Note: the PDK is modified. The flow below ran on ASAP7 with modified .lib files, in which the cells' delays, pin capacitances and power were randomly rescaled. The results are therefore not those of the original ASAP7. The other PDK files (.lef, .gds, wire RC) are unchanged.

$ cat src/rtl/rom_reader.sv
// ---------------------------------------------------------------------------
// rom_reader
//
// Read initiator for a small asynchronous-read ROM. A start command sweeps a
// contiguous, wrapping range of ROM addresses; every byte returned by the ROM
// is captured into an output register and streamed downstream on a
// valid/ready handshake. A one-cycle done pulse marks the end of each sweep.
//
// Optional feature (macro ROM_READER_CSUM_EN):
//   Adds a csum output holding the XOR of all bytes captured during the
//   current sweep. Cleared on reset and when a start is accepted; final from
//   the done cycle until the next accepted start.
//
// Parameters:
//   ADDR_W      ROM address width (ROM depth is 2**ADDR_W)
//   DATA_W      ROM data width
//
// Ports:
//   clk         system clock, rising edge
//   rst         synchronous active-high reset
//   start       command strobe, only honoured while idle
//   base_addr   first ROM address of the sweep
//   count       number of words to read (values above the ROM depth clamp)
//   rom_address ROM address, direct copy of the sweep pointer
//   rom_en      ROM enable, high only on cycles that capture a word
//   rom_data    ROM read data, meaningful only while rom_en is high
//   out_data    captured word
//   out_valid   out_data holds a word not yet accepted downstream
//   out_ready   downstream accepts the word on this edge
//   busy        a sweep is in progress (reading or draining)
//   done        one-cycle pulse when a sweep completes
//   csum        XOR of captured bytes (only with ROM_READER_CSUM_EN)
// ---------------------------------------------------------------------------
module rom_reader #(
    parameter int unsigned ADDR_W = 4,
    parameter int unsigned DATA_W = 8
) (
    input  logic              clk,
    input  logic              rst,
    input  logic              start,
    input  logic [ADDR_W-1:0] base_addr,
    input  logic [ADDR_W:0]   count,
    output logic [ADDR_W-1:0] rom_address,
    output logic              rom_en,
    input  logic [DATA_W-1:0] rom_data,
    output logic [DATA_W-1:0] out_data,
    output logic              out_valid,
    input  logic              out_ready,
    output logic              busy,
    output logic              done
`ifdef ROM_READER_CSUM_EN
    ,
    output logic [DATA_W-1:0] csum
`endif
);

    typedef enum logic [1:0] {
        StIdle,
        StRead,
        StDrain,
        StDone
    } state_e;

    localparam logic [ADDR_W:0] Depth    = (ADDR_W + 1)'(2 ** ADDR_W);
    localparam logic [ADDR_W:0] RemOne   = (ADDR_W + 1)'(1);
    localparam logic [ADDR_W:0] RemZero  = '0;
    localparam logic [ADDR_W-1:0] AddrOne = ADDR_W'(1);

    state_e            state;
    logic [ADDR_W-1:0] cur;
    logic [ADDR_W:0]   remaining;
    logic [ADDR_W:0]   count_clamped;
    logic              capture;
    logic              transfer;

    // A sweep never reads more than the whole ROM once.
    always_comb begin
        count_clamped = count;
        if (count > Depth) begin
            count_clamped = Depth;
        end
    end

    // The output register may be refilled on the same edge its word leaves,
    // which is what sustains one word per cycle.
    assign capture     = (state == StRead) && (!out_valid || out_ready);
    assign transfer    = out_valid && out_ready;
    assign rom_en      = capture;
    assign rom_address = cur;
    assign busy        = (state == StRead) || (state == StDrain);

    always_ff @(posedge clk) begin
        if (rst) begin
            state     <= StIdle;
            cur       <= '0;
            remaining <= '0;
            out_data  <= '0;
            out_valid <= 1'b0;
            done      <= 1'b0;
`ifdef ROM_READER_CSUM_EN
            csum      <= '0;
`endif
        end else begin
            done <= 1'b0;

            // Output register: capture wins over a plain transfer, so a
            // simultaneous capture and transfer keeps out_valid high.
            if (capture) begin
                out_data  <= rom_data;
                out_valid <= 1'b1;
            end else if (transfer) begin
                out_valid <= 1'b0;
            end

`ifdef ROM_READER_CSUM_EN
            if (capture) begin
                csum <= csum ^ rom_data;
            end
`endif

            unique case (state)
                StIdle: begin
                    if (start) begin
                        cur       <= base_addr;
                        remaining <= count_clamped;
`ifdef ROM_READER_CSUM_EN
                        csum      <= '0;
`endif
                        if (count_clamped == RemZero) begin
                            state <= StDone;
                            done  <= 1'b1;
                        end else begin
                            state <= StRead;
                        end
                    end
                end

                StRead: begin
                    if (capture) begin
                        cur       <= cur + AddrOne;
                        remaining <= remaining - RemOne;
                        // Last word captured: wait for it to leave.
                        if (remaining == RemOne) begin
                            state <= StDrain;
                        end
                    end
                end

                StDrain: begin
                    if (out_ready) begin
                        state <= StDone;
                        done  <= 1'b1;
                    end
                end

                StDone: begin
                    state <= StIdle;
                end

                default: begin
                    state <= StIdle;
                end
            endcase
        end
    end

endmodule

$ cat config.mk
export PLATFORM = asap7
export DESIGN_NAME = rom_reader
export DESIGN_NICKNAME = d
export VERILOG_FILES = /design/src/rtl/rom_reader.sv
export SDC_FILE = /design/constraint.sdc
export NUM_CORES = 1
export LEC_CHECK = 0
export BC_NLDM_LIB_FILES = /design/modified/asap7sc7p5t_AO_RVT_FF_nldm_211120.lib /design/modified/asap7sc7p5t_INVBUF_RVT_FF_nldm_220122.lib /design/modified/asap7sc7p5t_OA_RVT_FF_nldm_211120.lib /design/modified/asap7sc7p5t_SIMPLE_RVT_FF_nldm_211120.lib /design/modified/asap7sc7p5t_SEQ_RVT_FF_nldm_220123.lib
export BUFFER_PORTS_ARGS = -buffer_cell BUFx2_ASAP7_75t_R
export CAP_MARGIN = 20
export CORE_MARGIN = 1.5
export CORE_UTILIZATION = 35
export CORNER = BC
export DETAILED_ROUTE_END_ITERATION = 10
export HOLD_SLACK_MARGIN = 5.0
export PLACE_DENSITY = 0.66
export SLEW_MARGIN = 5
export SYNTH_ARGS = -nofsm -noshare
export SYNTH_HDL_FRONTEND = slang
export SYNTH_SLANG_ARGS = --single-unit
$ cat constraint.sdc
# times in ps, capacitances in fF
create_clock -name clk -period 270 [get_ports clk]
set_input_delay 54 -clock clk [delete_from_list [all_inputs] [get_ports clk]]
set_output_delay 54 -clock clk [all_outputs]
set_load 0.5 [all_outputs]
$ cat asap7_excerpts/config.mk
# Some lines of asap7/config.mk
# A value set with ?= is a default, which the design's own settings replace.
export DONT_USE_CELLS          = *x1p*_ASAP7* *xp*_ASAP7*
export DONT_USE_CELLS          += SDF* ICG*
export IO_PLACER_H             ?= M4
export IO_PLACER_V             ?= M5
export PLACE_DENSITY ?= 0.60
export MIN_ROUTING_LAYER       ?= M2
export MIN_CLK_ROUTING_LAYER   ?= M4
export MAX_ROUTING_LAYER       ?= M7
$ cat asap7_excerpts/tech.lef
# Some lines of asap7/lef/asap7_tech_1x_201209.lef
LAYER M2
  TYPE ROUTING ;
  DIRECTION HORIZONTAL ;
  WIDTH 0.018 ;
  PITCH 0.045 0.036 ;
END M2
LAYER M3
  TYPE ROUTING ;
  DIRECTION VERTICAL ;
  PITCH 0.036 ;
  WIDTH 0.018 ;
END M3
LAYER M4
  TYPE ROUTING ;
  DIRECTION HORIZONTAL ;
  PITCH 0.048 ;
  WIDTH 0.024 ;
END M4
LAYER M5
  TYPE ROUTING ;
  DIRECTION VERTICAL ;
  PITCH 0.048 ;
  WIDTH 0.024 ;
END M5
LAYER M6
  TYPE ROUTING ;
  DIRECTION HORIZONTAL ;
  PITCH 0.064 ;
  WIDTH 0.032 ;
END M6
LAYER M7
  TYPE ROUTING ;
  DIRECTION VERTICAL ;
  PITCH 0.064 ;
  WIDTH 0.032 ;
  TYPE ROUTING ;
  DIRECTION VERTICAL ;
END M7
# Some lines of asap7/lef/asap7sc7p5t_28_R_1x_220121a.lef
SITE asap7sc7p5t
  CLASS CORE ;
  SIZE 0.054 BY 0.270 ;
END asap7sc7p5t
$ cat asap7_excerpts/setRC.tcl
# Some lines of asap7/setRC.tcl
# kohm/um and fF/um, for estimates until the routed wires are extracted.
set_layer_rc -layer M2 -resistance 4.62311E-02 -capacitance 1.84542E-01
set_layer_rc -layer M3 -resistance 3.63251E-02 -capacitance 1.53955E-01
set_layer_rc -layer M4 -resistance 2.03083E-02 -capacitance 1.89434E-01
set_layer_rc -layer M5 -resistance 1.93005E-02 -capacitance 1.71593E-01
set_layer_rc -layer M6 -resistance 1.18619E-02 -capacitance 1.76146E-01
set_layer_rc -layer M7 -resistance 1.25311E-02 -capacitance 1.47030E-01
set_wire_rc -signal -resistance 3.23151E-02 -capacitance 1.73323E-01
set_wire_rc -clock -resistance 5.13971E-02 -capacitance 1.44549E-01
$ cat asap7_excerpts/modified/cells.lib
/* Modified .lib (not the original ASAP7 values) */
/* Excerpt of the modified library that the flow read. Cells: for some kinds of gate, the type with
   the most instances after synthesis (run 1). It also covers part of the worst setup path after
   layout (run 1). Delay tables are given for some arcs of that path, cut to the rows and columns
   near its slews and loads. Further tables are examples, with their first few index points only.
   All files have the units and conditions of the first. Other cells, attributes and tables are
   omitted. */
/* /design/modified/asap7sc7p5t_AO_RVT_FF_nldm_211120.lib (modified) */
library (asap7sc7p5t_AO_RVT_FF_nldm_211120) {
  delay_model : table_lookup;
  capacitive_load_unit (1,ff);
  leakage_power_unit : "1pW";
  time_unit : "1ps";
  voltage_unit : "1V";
  nom_voltage : 0.77;
  lu_table_template (delay_template_7x7_x1) {
    variable_1 : input_net_transition;
    variable_2 : total_output_net_capacitance;
  }
  cell (AO21x1_ASAP7_75t_R) {
    area : 0.08748;
    leakage_power () {
      value : 85.2957;
    }
    pin (Y) {
      direction : output;
      function : "(A1 * A2) + (B)";
      max_capacitance : 46.08;
      timing () {
        related_pin : "A1";
        timing_sense : positive_unate;
        timing_type : combinational;
        cell_rise (delay_template_7x7_x1) {
          index_1 ("5, 10");
          index_2 ("0.72, 1.44");
          values ( \
            "12.7977, 15.1586", \
            "13.709, 16.0737" \
          );
        }
      }
    }
    pin (A1) {
      direction : input;
      capacitance : 0.657208;
      rise_capacitance : 0.657208;
      fall_capacitance : 0.648293;
    }
    pin (A2) {
      direction : input;
      capacitance : 0.672223;
      rise_capacitance : 0.672223;
      fall_capacitance : 0.672041;
    }
    pin (B) {
      direction : input;
      capacitance : 0.672531;
      rise_capacitance : 0.664427;
      fall_capacitance : 0.672531;
    }
  }
}
/* /design/modified/asap7sc7p5t_INVBUF_RVT_FF_nldm_220122.lib (modified) */
library (asap7sc7p5t_INVBUF_RVT_FF_nldm_211120) {
  lu_table_template (delay_template_7x7_x1) {
    variable_1 : input_net_transition;
    variable_2 : total_output_net_capacitance;
  }
  power_lut_template (power_template_7x7_x1) {
    variable_1 : input_transition_time;
    variable_2 : total_output_net_capacitance;
  }
  cell (BUFx12f_ASAP7_75t_R) {
    area : 0.26244;
    leakage_power () {
      value : 626.232;
    }
    pin (Y) {
      direction : output;
      function : "A";
      max_capacitance : 368.64;
    }
    pin (A) {
      direction : input;
      capacitance : 2.93998;
      rise_capacitance : 2.93998;
      fall_capacitance : 2.93451;
    }
  }
  cell (BUFx2_ASAP7_75t_R) {
    area : 0.0729;
    pin (Y) {
      direction : output;
      function : "A";
      max_capacitance : 92.16;
      timing () {
        related_pin : "A";
        timing_sense : positive_unate;
        timing_type : combinational;
        cell_rise (delay_template_7x7_x1) {
          index_1 ("10, 20, 40");
          index_2 ("1.44, 2.88, 5.76");
          values ( \
            "17.1062, 19.8515, 24.7347", \
            "20.3582, 23.0862, 27.9571", \
            "24.7731, 27.589, 32.4759" \
          );
        }
      }
    }
    pin (A) {
      direction : input;
      capacitance : 0.652057;
      rise_capacitance : 0.652057;
      fall_capacitance : 0.651678;
    }
  }
  cell (INVx1_ASAP7_75t_R) {
    area : 0.04374;
    leakage_power () {
      value : 67.5155;
    }
    pin (Y) {
      direction : output;
      function : "!A";
      max_capacitance : 46.08;
      internal_power () {
        related_pin : "A";
        rise_power (power_template_7x7_x1) {
          index_1 ("5, 10");
          index_2 ("0.72, 1.44, 2.88");
          values ( \
            "0.162359, 0.167214, 0.171199", \
            "0.156323, 0.159246, 0.162204" \
          );
        }
      }
    }
    pin (A) {
      direction : input;
      capacitance : 0.96404;
      rise_capacitance : 0.963986;
      fall_capacitance : 0.96404;
    }
  }
  cell (INVx3_ASAP7_75t_R) {
    area : 0.0729;
    pin (Y) {
      direction : output;
      function : "!A";
      max_capacitance : 92.16;
      timing () {
        related_pin : "A";
        timing_sense : negative_unate;
        timing_type : combinational;
        cell_rise (delay_template_7x7_x1) {
          index_1 ("10, 20, 40");
          index_2 ("1.44, 2.88, 5.76");
          values ( \
            "7.45717, 9.77928, 13.437", \
            "9.75073, 12.7855, 17.5836", \
            "12.9224, 17.0923, 23.549" \
          );
        }
      }
    }
    pin (A) {
      direction : input;
      capacitance : 2.76282;
      rise_capacitance : 2.76172;
      fall_capacitance : 2.76282;
    }
  }
}
/* /design/modified/asap7sc7p5t_OA_RVT_FF_nldm_211120.lib (modified) */
library (asap7sc7p5t_OA_RVT_FF_nldm_211120) {
  lu_table_template (delay_template_7x7_x1) {
    variable_1 : input_net_transition;
    variable_2 : total_output_net_capacitance;
  }
  power_lut_template (power_template_7x7_x1) {
    variable_1 : input_transition_time;
    variable_2 : total_output_net_capacitance;
  }
  cell (OA211x2_ASAP7_75t_R) {
    area : 0.11664;
    leakage_power () {
      value : 159.311;
    }
    pin (Y) {
      direction : output;
      function : "(A1 * B * C) + (A2 * B * C)";
      max_capacitance : 92.16;
      timing () {
        related_pin : "A1";
        timing_sense : positive_unate;
        timing_type : combinational;
        cell_rise (delay_template_7x7_x1) {
          index_1 ("5, 10");
          index_2 ("1.44, 2.88");
          values ( \
            "17.8103, 20.464", \
            "19.1164, 21.6821" \
          );
        }
      }
      internal_power () {
        related_pin : "C";
        when : "(!A1 * A2 * B)";
        rise_power (power_template_7x7_x1) {
          index_1 ("5, 10");
          index_2 ("1.44, 2.88");
          values ( \
            "0.256383, 0.263086", \
            "0.254006, 0.260481" \
          );
        }
      }
    }
    pin (A1) {
      direction : input;
      capacitance : 0.687281;
      rise_capacitance : 0.681532;
      fall_capacitance : 0.687281;
    }
    pin (A2) {
      direction : input;
      capacitance : 0.724432;
      rise_capacitance : 0.723985;
      fall_capacitance : 0.724432;
    }
    pin (B) {
      direction : input;
      capacitance : 0.555012;
      rise_capacitance : 0.555012;
      fall_capacitance : 0.54647;
    }
    pin (C) {
      direction : input;
      capacitance : 0.568021;
      rise_capacitance : 0.568021;
      fall_capacitance : 0.55771;
    }
  }
}
/* /design/modified/asap7sc7p5t_SIMPLE_RVT_FF_nldm_211120.lib (modified) */
library (asap7sc7p5t_SIMPLE_RVT_FF_nldm_250407) {
  lu_table_template (delay_template_7x7) {
    variable_1 : input_net_transition;
    variable_2 : total_output_net_capacitance;
  }
  cell (AND2x2_ASAP7_75t_R) {
    area : 0.08748;
    cell_leakage_power : 105.098;
    leakage_power () {
      value : 105.098;
    }
    pin (Y) {
      direction : output;
      function : "(A * B)";
      max_capacitance : 92.16;
      timing () {
        related_pin : "A";
        timing_sense : positive_unate;
        timing_type : combinational;
        cell_rise (delay_template_7x7) {
          index_1 ("5, 10");
          index_2 ("1.44, 2.88, 5.76");
          values ( \
            "18.6179, 21.8059, 27.3051", \
            "19.8606, 23.0455, 28.5375" \
          );
        }
      }
    }
    pin (A) {
      direction : input;
      capacitance : 0.62208;
      rise_capacitance : 0.62208;
      fall_capacitance : 0.60966;
    }
    pin (B) {
      direction : input;
      capacitance : 0.634712;
      rise_capacitance : 0.633753;
      fall_capacitance : 0.634712;
    }
  }
  cell (NAND2x1_ASAP7_75t_R) {
    area : 0.08748;
    cell_leakage_power : 83.246;
    leakage_power () {
      value : 83.246;
    }
    pin (Y) {
      direction : output;
      function : "(!A) + (!B)";
      max_capacitance : 46.08;
      timing () {
        related_pin : "A";
        timing_sense : negative_unate;
        timing_type : combinational;
        cell_rise (delay_template_7x7) {
          index_1 ("5, 10, 20");
          index_2 ("0.72, 1.44, 2.88");
          values ( \
            "11.5549, 14.5382, 20.3375", \
            "13.997, 16.9982, 22.8369", \
            "18.3185, 21.8894, 27.9584" \
          );
        }
      }
    }
    pin (A) {
      direction : input;
      capacitance : 0.981872;
      rise_capacitance : 0.981872;
      fall_capacitance : 0.951232;
    }
    pin (B) {
      direction : input;
      capacitance : 0.9833;
      rise_capacitance : 0.981835;
      fall_capacitance : 0.9833;
    }
  }
  cell (NOR2x1_ASAP7_75t_R) {
    area : 0.08748;
    cell_leakage_power : 89.9109;
    leakage_power () {
      value : 89.9109;
    }
    pin (Y) {
      direction : output;
      function : "(!A * !B)";
      max_capacitance : 46.08;
      timing () {
        related_pin : "A";
        timing_sense : negative_unate;
        timing_type : combinational;
        cell_rise (delay_template_7x7) {
          index_1 ("5, 10");
          index_2 ("0.72, 1.44, 2.88");
          values ( \
            "8.58054, 10.9695, 15.642", \
            "10.1218, 12.587, 17.2829" \
          );
        }
      }
    }
    pin (A) {
      direction : input;
      capacitance : 1.03497;
      rise_capacitance : 1.00011;
      fall_capacitance : 1.03497;
    }
    pin (B) {
      direction : input;
      capacitance : 1.04898;
      rise_capacitance : 1.04898;
      fall_capacitance : 1.04712;
    }
  }
  cell (OR2x2_ASAP7_75t_R) {
    area : 0.08748;
    cell_leakage_power : 138.839;
    leakage_power () {
      value : 138.839;
    }
    pin (Y) {
      direction : output;
      function : "(A) + (B)";
      max_capacitance : 92.16;
    }
    pin (A) {
      direction : input;
      capacitance : 0.602825;
      rise_capacitance : 0.589587;
      fall_capacitance : 0.602825;
    }
    pin (B) {
      direction : input;
      capacitance : 0.600644;
      rise_capacitance : 0.600644;
      fall_capacitance : 0.600045;
    }
  }
  cell (OR3x2_ASAP7_75t_R) {
    area : 0.10206;
    pin (Y) {
      direction : output;
      function : "(A) + (B) + (C)";
      max_capacitance : 92.16;
      timing () {
        related_pin : "B";
        timing_sense : positive_unate;
        timing_type : combinational;
        cell_fall (delay_template_7x7) {
          index_1 ("10, 20");
          index_2 ("2.88, 5.76");
          values ( \
            "39.0393, 45.6498", \
            "42.1709, 48.7852" \
          );
        }
      }
    }
    pin (A) {
      direction : input;
      capacitance : 0.6873;
      rise_capacitance : 0.6873;
      fall_capacitance : 0.686213;
    }
    pin (B) {
      direction : input;
      capacitance : 0.643791;
      rise_capacitance : 0.631357;
      fall_capacitance : 0.643791;
    }
    pin (C) {
      direction : input;
      capacitance : 0.675578;
      rise_capacitance : 0.661886;
      fall_capacitance : 0.675578;
    }
  }
  cell (XNOR2x2_ASAP7_75t_R) {
    area : 0.16038;
    cell_leakage_power : 304.099;
    leakage_power () {
      value : 304.099;
    }
    pin (Y) {
      direction : output;
      function : "(A * B) + (!A * !B)";
      max_capacitance : 92.16;
      timing () {
        related_pin : "A";
        timing_sense : non_unate;
        timing_type : combinational;
        cell_rise (delay_template_7x7) {
          index_1 ("5, 10");
          index_2 ("1.44, 2.88");
          values ( \
            "27.5779, 30.5936", \
            "29.1146, 32.1375" \
          );
        }
      }
    }
    pin (A) {
      direction : input;
      capacitance : 1.51514;
      rise_capacitance : 1.50616;
      fall_capacitance : 1.51514;
    }
    pin (B) {
      direction : input;
      capacitance : 1.42008;
      rise_capacitance : 1.42008;
      fall_capacitance : 1.2855;
    }
  }
}
/* /design/modified/asap7sc7p5t_SEQ_RVT_FF_nldm_220123.lib (modified) */
library (asap7sc7p5t_SEQ_RVT_FF_nldm_220123) {
  lu_table_template (delay_template_7x7) {
    variable_1 : input_net_transition;
    variable_2 : total_output_net_capacitance;
  }
  power_lut_template (passive_power_template_7x1) {
    variable_1 : input_transition_time;
  }
  cell (DFFHQNx1_ASAP7_75t_R) {
    area : 0.2916;
    leakage_power () {
      value : 314.959;
    }
    pin (QN) {
      direction : output;
      function : "IQN";
      max_capacitance : 46.08;
    }
    pin (CLK) {
      direction : input;
      capacitance : 0.636852;
      rise_capacitance : 0.631288;
      fall_capacitance : 0.636852;
      internal_power () {
        when : "(!D * !QN)";
        fall_power (passive_power_template_7x1) {
          index_1 ("5, 10");
          values ( \
            "0.773734, 0.767489" \
          );
        }
      }
    }
    pin (D) {
      direction : input;
      capacitance : 0.758047;
      rise_capacitance : 0.758047;
      fall_capacitance : 0.755492;
    }
    ff (IQN,IQNN) {
      clocked_on : "CLK";
      next_state : "!D";
    }
  }
  cell (DFFHQNx2_ASAP7_75t_R) {
    area : 0.30618;
    pin (QN) {
      direction : output;
      function : "IQN";
      max_capacitance : 92.16;
      timing () {
        related_pin : "CLK";
        timing_sense : non_unate;
        timing_type : rising_edge;
        cell_rise (delay_template_7x7) {
          index_1 ("10, 20, 40");
          index_2 ("2.88, 5.76, 11.52");
          values ( \
            "61.3641, 69.8094, 83.3923", \
            "64.9087, 73.3201, 86.8881", \
            "70.0634, 78.4739, 92.0422" \
          );
        }
      }
    }
    pin (CLK) {
      direction : input;
      capacitance : 0.63679;
      rise_capacitance : 0.631246;
      fall_capacitance : 0.63679;
    }
    pin (D) {
      direction : input;
      capacitance : 0.758295;
      rise_capacitance : 0.758295;
      fall_capacitance : 0.755707;
    }
    ff (IQN,IQNN) {
      clocked_on : "CLK";
      next_state : "!D";
    }
  }
}
Results with the modified .lib:
; ---- Yosys cells after proc, flatten, opt, wreduce, memory -nomap -nowiden
; Cells that the tools add are included.
; Widths: inputs -> output; s select.
[word_totals]
regBits = 21
out_inout_bits = 16
wordCells = 47
[op_classes]
add_sub_neg = 2
n_lt_le_gt_ge = 1
n_eq_ne = 8
n_mux = 19
reduce_logical = 11
[op_table]
columns = operator, n
row1 = $mux 5, 3
row2 = $mux 2, 5
row3 = $pmux 5 s2, 1
row4 = $mux 4, 2
row5 = $pmux 2 s4, 1
row6 = $pmux 4 s2, 1
row7 = $ne 2x2->1 const B, 3
row8 = $eq 5x1->1 const B, 1
row9 = $gt 5x5->1 const B, 1
row10 = $logic_not 5->1, 1
row11 = $mux 1, 5
row12 = $sub 5x1->5 const B, 1
row13 = $add 4x1->4 const B, 1
row14 = $eq 2x2->1 const B, 2
row15 = $reduce_and 4->1, 1
row16 = $reduce_bool 2->1, 2
row17 = $reduce_and 3->1, 1
row18 = $eq 2x1->1 const B, 1
row19 = $logic_and 1x1->1, 2
row20 = $logic_not 2->1, 1
row21 = $logic_or 1x1->1, 2
row22 = $ne 2x1->1 const B, 1
row23 = $pmux 1 s2, 1
row24 = $logic_not 1->1, 1

; ---- Depth between registers and ports, before layout
; Gate-level depths: netlist (run 1).
[depth]
ltp_word = 6
depth_mapped = 6
mapped_depth_nobuf = 4

; ---- Least setup slack after synthesis (run 1)
; OpenSTA, ideal clock, no wires.
[synth_path]
path_kind = reg-to-reg
start = reg state[1]
end = reg cur[3] (netlist: rom_address[3])
arrival_ps = 196.4
t_required_ps = 248.9
setup_slack_ps = 52.6
path_stages_with_launch = 7
synth_period_minus_slack_ps = 217.4
cell_sequence = DFFHQNx1 > BUFx12f > INVx8 > BUFx12f > AOI211x1 > AND2x2 > AO32x2
[synth_via]
elab_chain_cells = 4
elab_cells_between_ends = 8
[synth_rtl]
columns = item, line
row1 = "start, declared", 69  ; state_e state;
row2 = "start signal, assigned", 94  ; state <= StIdle;
row3 = "start signal, assigned", 130  ; state <= StDone;
row4 = "start signal, assigned", 133  ; state <= StRead;
row5 = $eq 2x1->1, "86, 121"
row6 = $logic_and 1x1->1, 86  ; assign capture = (state == StRead) && (!out_valid || out_ready);
row7 = $ne 2x2->1 (no line), --
row8 = $reduce_and 3->1 (no line), --
row9 = "end signal, assigned", 124  ; cur <= base_addr;
row10 = "end signal, assigned", 140  ; cur <= cur + AddrOne;
row11 = "end, declared", 70  ; logic [ADDR_W-1:0] cur;
; Parallel ways exist; a longest one is shown, timed or not.
; A chain may end at the register's enable or synchronous reset.

; ---- Final worst setup path (run 1)
[layout_path]
start = reg state[1]
end = out rom_en
[layout_via]
elab_chain_cells = 2
[layout_rtl]
columns = item, line
row1 = $eq 2x1->1, 86
row2 = $logic_and 1x1->1, 86
row3 = "end, declared", 44  ; output logic rom_en,
; No other way between the ends.

; ---- The excerpt's cells in the synthesized netlist (run 1)
[synth_cell_usage]
columns = cell_type, n, total_area_um2
row1 = DFFHQNx1, 21, 6.124
row2 = INVx1, 21, 0.919
row3 = OA211x2, 11, 1.283
row4 = OR2x2, 10, 0.875
row5 = AO21x1, 7, 0.612
row6 = AND2x2, 5, 0.437
row7 = NOR2x1, 5, 0.437
row8 = NAND2x1, 4, 0.350
row9 = BUFx12f, 2, 0.525
row10 = BUFx2, 2, 0.146
row11 = XNOR2x2, 1, 0.160
row12 = INVx3, 1, 0.073
row13 = other types (21), 43, 5.016
row14 = all cells, 133, 16.957

; ---- Slew, load and delay along the final worst setup path (run 1)
; Extracted parasitics: loads include the wires, and delays are computed at the effective capacitance, not at the whole load.
[layout_launch]
path_kind = reg-to-output
launch_clock_arrival_ps = 44.9
[layout_arcs]
columns = cell_type, pins, edge_in_out, wire_delay_in_ps, input_slew_ps, fanout, output_load_fF, cell_delay_ps
row1 = DFFHQNx2, CLK to QN, rise to rise, 0.0, 39.9, 2, 8.38, 84.2
row2 = INVx8, A to Y, rise to fall, 1.0, 52.1, 2, 1.56, 9.2
row3 = OR3x2, B to Y, fall to fall, 0.1, 13.0, 2, 3.59, 41.5
row4 = INVx3, A to Y, fall to rise, 0.2, 23.0, 2, 1.84, 11.0
row5 = BUFx2, A to Y, rise to rise, 0.2, 13.0, 1, 0.76, 16.8
[layout_path_end]
arrival_ps = 209.2
t_required_ps = 216.0
setup_slack_ps = 6.8

Results with the modified .lib:
==> results.json, run 1 <==
{
  "setup_viol": 0,
  "crit_buf_inv": 3,
  "ir_worst_vdd_uv": 3120,
  "final_net_count": 199,
  "drt_pass1_iterations": 4,
  "vias": 1399,
  "clk_path_buf_depth": 2,
  "via_per_inst": 6.16,
  "multi_input_area_um2": 8.75,
  "arrival_ps": 209,
  "drive_gt1_frac": 0.508,
  "drv_cap": 0,
  "power_density_nw_per_um2": 15100,
  "hp-class": "in -> reg",
  "crit_fanout": 2,
  "area_growth_syn_to_layout_pct": 25.7,
  "grt_usage": 0.0473,
  "dieHeight_um": 9.96,
  "fin_setup_tns_ps": 0,
  "finalCritPeriodShare": 0.975,
  "slowest_delay_ps": 84,
  "core_um2": 46.7,
  "postRouteAntennaNets": 0,
  "dieArea_um2": 99.2,
  "fin_crit_ps": 263,
  "critPathKind": "reg -> out",
  "rsz0062_at_grt": "no",
  "critPathLaunchType": "register",
  "regArea_um2": 6.14,
  "path_cells": "INVx8 > OR3x2 > INVx3 > BUFx2",
  "yosys.area.top_type_share": 0.361,
  "final_hold_viol_count": 0,
  "cp_top_family": "flip-flops",
  "cts_tree": "built",
  "cts_buffers": 3,
  "ctsHoldBuffers": 0,
  "clock.fmax_ghz": 3.80,
  "start_util": 0.363,
  "drtIter0Drc": 11,
  "synth-warning-count": 1,
  "ys_seq_area_frac": 0.361,
  "io_pins": 37,
  "synth_cells": 133,
  "synthTopCellsByArea": "DFFHQNx1 36%, OA211x2 7.6%, INVx1 5.4%",
  "postSynthAreaPerCell_um2": 0.127,
  "routedWlPerCell_um": 1.63,
  "path_clk_slew_ps": 40,
  "portBuffers": 36,
  "crit_required_ps": 216,
  "ys_ff_latch": 21,
  "synth.largest_area_cell": "DFFHQNx1",
  "clock-sinks": 21,
  "clock_latency_ps": 46,
  "gp_congestion": 0.480,
  "status": "completed",
  "syn_area_um2": 17.0,
  "tightest_slew_ps": 84.9,
  "critPathCaptureType": "output pin",
  "holdWs_ps": 13.7,
  "num_rows": 25,
  "slew_violations": 0,
  "wirelength_um": 371,
  "syn_nets": 154,
  "cts-root-buf": "BUFx2",
  "grt-ovfl-total": 0,
  "h-tree-depth": 1,
  "diodes": 0,
  "utilization": 0.457,
  "route.detailed.drc": 0,
  "crit_slowest_cell": "DFFHQNx2",
  "dp_hpwl_um": 302,
  "synthArstFlopShare": 0,
  "skew_ps": 5.24,
  "grt_max_degree": 13,
  "grt_pass1_wl_um": 611,
  "die_w_um": 9.96,
  "max-slew-margin-rel": 0.735,
  "leakagePower_nw": 19.6,
  "synth-main-ff-cell": "DFFHQNx1",
  "grt_pass1_vias": 1406,
  "fillers": 264,
  "synth_common_cells": "21 x DFFHQNx1, 21 x INVx1, 11 x OA211x2",
  "ys_types": 33
}
==> layout by cell type, fill, tap and decap left out, drive strengths merged, types with 5 or more instances in the layout <==
cell type / instances
OR2: 10
OR3: 5
BUF: 49
AO32: 6
INV: 25
OA211: 11
AO21: 7
NOR2: 5
AND2: 5
DFFHQN: 21
==> metrics by stage <==
stage	worst slack, ps	area (um^2)	cells	power [mW]
floorplan	52.6	17.0	133	0.241
global placement	30.4	20.7	220	0.265
detailed placement	27.9	20.7	220	0.266
CTS	3.92	21.3	227	0.323
global route	0.821	21.3	227	0.332
finish	6.81	21.3	227	0.322
==> power by group <==
part	switching (mW)	internal, mW	total [mW]
registers	0.0121	0.145	0.158
clock network	0.0445	0.0140	0.0585
logic	0.0528	0.0529	0.106
total	0.109	0.212	0.322
==> registers in the layout, summed over array words and instances (netlist names) <==
| signal | cells |
|---|---|
| done | 1 |
| out_data | 8 |
| out_valid | 1 |
| remaining | 5 |
| rom_address | 4 |
| state | 2 |
==> kinds of logic after synthesis <==
family | synth area share
buf+inv | 0.124
flops | 0.361
simple gates | 0.224
compound gates | 0.273
xor+xnor | 0.0189
==> area by class of cell <==
class / instances / share of cell area
multi-input cells: 82 / 0.410
inverters: 24 / 0.0561
clock inverters: 1 / 0.00274
well taps: 50 / 0.0684
flip-flops and latches: 21 / 0.288
repair buffers: 46 / 0.164
clock buffers: 3 / 0.0103
==> routing by layer <==
metal,wire (um),part of all wire,vias up,global-route usage
M5,35,0.094,2,0.0296
M1,-,-,552,-
M4,20,0.054,35,0.0110
M6,0,0,2,0
M3,190,0.51,74,0.101
M2,124,0.33,734,0.0880
M7,0,0,-,0
==> path summary, 6_finish.rpt <==
path                from        endpoint  slack, ps  cells past startpoint
max reg2reg     state[0]  rom_address[2]         37                      5
max             state[1]          rom_en          7                      4
min                  rst        state[1]         14                      2
min reg2reg  out_data[6]     out_data[6]         68                      2
==> repair_timing <==
action / in CTS / in global routing
setup buffers: 3 / 0
pin swaps: 0 / 0
gates resized for setup: 1 / 1
endpoints found under the setup margin: 1 / 1
(Power assumes the default switching activity.)
==> run 2: changes to the inputs <==
Settings changed: CORE_ASPECT_RATIO set to 0.5.
Results with the modified .lib:
==> results.json, run 2 (synthesis gave the netlist of run 1 again) <==
{
  "p_int_mw": 0.212,
  "layout_commonest_cell": "BUFx2",
  "combinationalPowerShare": 0.325,
  "hold_depth": 2,
  "grt-ovfl-total": 0,
  "area_growth_syn_to_layout_pct": 23.0,
  "critPathKind": "reg -> out",
  "crit_required_ps": 216,
  "fin_crit_ps": 268,
  "top_register": "out_data",
  "path_clk_slew_ps": 38,
  "holdCritStartpoint": "rst",
  "largest_reg_flops": 8,
  "final_hold_viol_count": 0,
  "routedWlPerCell_um": 1.72,
  "cts_buffers": 3,
  "highest_layer": "M5",
  "final_net_count": 198,
  "diodes": 0,
  "dp_hpwl_um": 269,
  "via_per_inst": 6.37,
  "ir_worst_vdd_uv": 4010,
  "layout_common_cells": "38 x BUFx2, 21 x INVx1, 20 x DFFHQNx1, 11 x OA211x2, 10 x OR2x2",
  "postPlaceCellArea_um2": 20.0,
  "start_util": 0.376,
  "drt_pass1_iterations": 2,
  "h-tree-depth": 1,
  "swShare": 0.338,
  "arrival_ps": 214,
  "postRouteAntennaNets": 0,
  "holdWs_ps": 13.0,
  "switchingPower_mw": 0.108,
  "drtIter0Drc": 16,
  "num_rows": 17,
  "skew_ps": 3.67,
  "rsz0062_at_grt": "yes",
  "route.detailed.drc": 0,
  "dieArea_um2": 102,
  "critPathCaptureType": "output pin",
  "clockPowerShare": 0.182,
  "setup_viol": 0,
  "slew_violations": 0,
  "vias": 1338,
  "rr_endpoint": "rom_address[3]",
  "portBuffers": 36,
  "utilization": 0.463,
  "wirelength_um": 362,
  "hp-class": "in -> reg",
  "ctsHoldBuffers": 0,
  "core_um2": 45.1,
  "cts_tree": "built",
  "reg2regPathDepth": 5,
  "clock-sinks": 21,
  "power.sequential.fraction": 0.493,
  "grt_pass1_vias": 1292,
  "leakagePower_nw": 19.8,
  "grt_pass1_wl_um": 562,
  "clk_path_buf_depth": 2,
  "drive_gt1_frac": 0.506,
  "max-slew-margin-rel": 0.698,
  "die_w_um": 12.8,
  "status": "completed",
  "r2r_setup_slack_ps": 33,
  "clock.fmax_ghz": 3.73,
  "cts-root-buf": "BUFx2",
  "m3_length_um": 159,
  "grt_max_degree": 14,
  "crit_fanout": 4,
  "io_pins": 37,
  "clock_latency_ps": 45,
  "power_density_nw_per_um2": 15400,
  "tightest_slew_ps": 96.7,
  "fin_area_um2": 20.9,
  "finalCritPeriodShare": 0.992,
  "drv_cap": 0,
  "hold_end": "state[1]",
  "dieHeight_um": 7.92,
  "r2r-start": "state[1]",
  "gp_congestion": 0.489,
  "m2_length_um": 138,
  "grt_usage": 0.0433,
  "critPathLaunchType": "register",
  "wl_m4_um": 31
}
run 2: changes by cell type in the layout (fill, tap and decap cells not counted):
cell	before	now
BUFx2	39	38
BUFx3	10	8
BUFx5	0	1
BUFx6f	0	1
run 2: worst max path at each step:
stage / slack [ps] / endpoint / startpoint / cells past startpoint
4_1_cts: -0.9 / busy / state[1] / 3
5_1_grt: -4 / rom_en / state[1] / 4
6_report: 2 / rom_en / state[1] / 4
3_5_place_dp: 25 / rom_en / state[1] / 4
3_3_place_gp: 27 / rom_en / state[1] / 4
2_1_floorplan: 53 / rom_address[3] / state[1] / 6
run 2: layout make-up:
type                       instances  area [um^2]
fill                             236         24.2
multi-input combinational         82         8.75
sequential                        21         6.14
timing repair buffer              45         3.51
inverter                          24         1.20
tap                               34        0.991
clock buffer                       3        0.219
clock inverter                     1       0.0583
run 2: through the flow:
stage	power [mW]	cells	TNS, ps	setup WS (ps)
after floorplan	0.241	133	0	52.6
after global placement	0.263	201	0	26.6
after detailed placement	0.263	201	0	25.1
after CTS	0.322	209	-1.45	-0.902
after global routing	0.331	210	-4.24	-4.24
final	0.320	210	0	2.26
run 2: per-layer routing:
metal | vias up | track usage
M1 | 550 | -
M2 | 673 | 0.0899
M3 | 88 | 0.0825
M4 | 27 | 0.0156
M5 | 0 | 0.0245
M6 | 0 | 0
M7 | - | 0
run 2: critical path: stages, from the launching register on:
cell and delay (ps):
DFFHQNx2 85, INVx8 10, OR3x2 41, INVx3 14, BUFx3 17
run 2: power groups by stage:
stage               Clock [mW]  Sequential, mW  Combinational [mW]
floorplan                    0           0.162              0.0781
global placement             0           0.163               0.100
detailed placement           0           0.163               0.100
CTS                     0.0595           0.158               0.104
global route            0.0632           0.159               0.109
finish                  0.0583           0.158               0.104
run 2: what timing repair did:
action                                  in CTS  in global routing
endpoints found under the setup margin       2                  2
pin swaps                                    2                  0
setup buffers                                4                  1
gates resized for setup                      5                  2
==> run 3: changes to the inputs <==
Settings changed: PLACE_DENSITY 0.66 to 0.68.
Clock period 270 ps to 225 ps, I/O delays scaled along.
Results with the modified .lib:
==> results.json, run 3 (synthesis gave the netlist of run 1 again) <==
{
  "violations": "setup timing",
  "final_hold_viol_count": 0,
  "final_net_count": 209,
  "rsz0062_at_grt": "yes",
  "r2r_setup_slack_ps": 10,
  "holdCritStartpoint": "base_addr[0]",
  "path_clk_slew_ps": 37,
  "ir_worst_vdd_uv": 5400,
  "finalCritPeriodShare": 1.10,
  "dieArea_um2": 102,
  "layout_common_cells": "39 x BUFx2, 21 x INVx1, 21 x DFFHQNx1, 18 x BUFx3, 11 x OA211x2",
  "crit_buf_inv": 4,
  "worst_slack_ps": -23.2,
  "cts_buffers": 3,
  "clock_latency_ps": 45,
  "grt_max_degree": 12,
  "utilization": 0.487,
  "grt-ovfl-total": 0,
  "hold_end": "rom_address[0]",
  "grt_pass1_wl_um": 595,
  "crit_fanout": 2,
  "regArea_um2": 6.12,
  "skew_ps": 4.41,
  "max-slew-margin-rel": 0.788,
  "io_pins": 37,
  "via_per_inst": 6.43,
  "start_util": 0.376,
  "critPathLaunchType": "register",
  "core_um2": 45.1,
  "fin_crit_ps": 248,
  "clk_path_buf_depth": 2,
  "setup_viol": 2,
  "slowest_delay_ps": 57,
  "cp_top_family": "buffers and inverters",
  "cp_common_cell": "BUFx3",
  "h-tree-depth": 1,
  "critical_path_depth": 5,
  "diodes": 0,
  "postRouteAntennaNets": 0,
  "slew_violations": 0,
  "drt_pass1_iterations": 2,
  "wirelength_um": 374,
  "rr_endpoint": "rom_address[2]",
  "cts-root-buf": "BUFx2",
  "arrival_ps": 203,
  "fin_setup_tns_ps": -36.0,
  "holdWs_ps": 19.5,
  "fillers": 246,
  "dp_slack_ps": -5.92,
  "power_density_nw_per_um2": 18100,
  "top_register": "out_data",
  "vias": 1420,
  "critPathCaptureType": "output pin",
  "dieHeight_um": 7.92,
  "critPathKind": "reg -> out",
  "multi_input_area_um2": 8.81,
  "gp_congestion": 0.479,
  "grt_usage": 0.0461,
  "r2r-start": "state[1]",
  "grt_pass1_vias": 1358,
  "dp_hpwl_um": 283,
  "route.detailed.drc": 0,
  "path_cells": "BUFx3 > INVx8 > OR3x2 > INVx3 > BUFx3",
  "portBuffers": 36,
  "clock.fmax_ghz": 4.03,
  "leakagePower_nw": 21.1,
  "largest_reg_flops": 8,
  "reg2regPathDepth": 6,
  "drv_cap": 0,
  "die_w_um": 12.8,
  "num_rows": 17,
  "crit_slowest_cell": "DFFHQNx1",
  "status": "finished with violations",
  "crit_required_ps": 180,
  "tightest_slew_ps": 68.0,
  "area_growth_syn_to_layout_pct": 29.6,
  "hold_depth": 3,
  "clock-sinks": 21,
  "drive_gt1_frac": 0.535,
  "drtIter0Drc": 18,
  "hp-class": "in -> reg",
  "routedWlPerCell_um": 1.69,
  "layout_commonest_cell": "BUFx2",
  "cts_tree": "built"
}
## run 3: cell types whose count changed in the layout (fill, tap and decap cells not counted), sizes merged
cell	previous run	this run
INV	25	24
BUF	48	60
## run 3: per-layer routing
layer	vias up	share of wire	global-route usage	wire length, um
M7	-	0	0	0
M6	0	0	0	0
M5	0	0.078	0.0250	29
M4	24	0.099	0.0176	37
M3	96	0.42	0.0829	158
M2	728	0.39	0.101	147
M1	572	-	-	-
## run 3: how the worst max path moves through the flow
stage,start,to,slack (ps)
floorplan,state[1],rom_address[3],8
global placement,state[1],out_data[7],-1
detailed placement,state[1],out_data[4],-6
CTS,state[1],rom_en,-24
global route,state[1],rom_en,-30
finish,state[1],rom_en,-23
## run 3: power breakdown
part | total (mW) | switching [mW] | leakage, nW | internal [mW]
Clock | 0.0711 | 0.0516 | 0.209 | 0.0196
Sequential | 0.186 | 0.0118 | 7.11 | 0.174
Combinational | 0.141 | 0.0690 | 13.8 | 0.0717
## run 3: layout make-up
class	instances	share of cell area
multi-input combinational	82	0.401
sequential	21	0.279
timing repair buffer	56	0.208
inverter	24	0.0544
tap	34	0.0451
clock buffer	4	0.0133
## run 3: worst register-to-register path, delay by kind of cell, from the launching register on
family | cells | stage delay (ps)
simple gates | 3 | 77
flops | 1 | 55
buf+inv | 3 | 70
## run 3: what timing repair did
action / 4_1_cts / 5_1_grt
gates resized for setup: 5 / 1
pin swaps: 2 / 1
setup buffers: 6 / 2
endpoints found under the hold margin: 0 / 1
cloned: 0 / 0
hold buffers: 0 / 1
setup endpoints to repair: 10 / 4
## run 3: stage by stage
step | area, um^2 | instances | total power [mW]
after global routing | 22.0 | 221 | 0.411
after global placement | 20.7 | 208 | 0.322
after detailed placement | 20.7 | 208 | 0.322
after CTS | 21.7 | 218 | 0.395
after floorplan | 17.0 | 133 | 0.289
final | 22.0 | 221 | 0.398
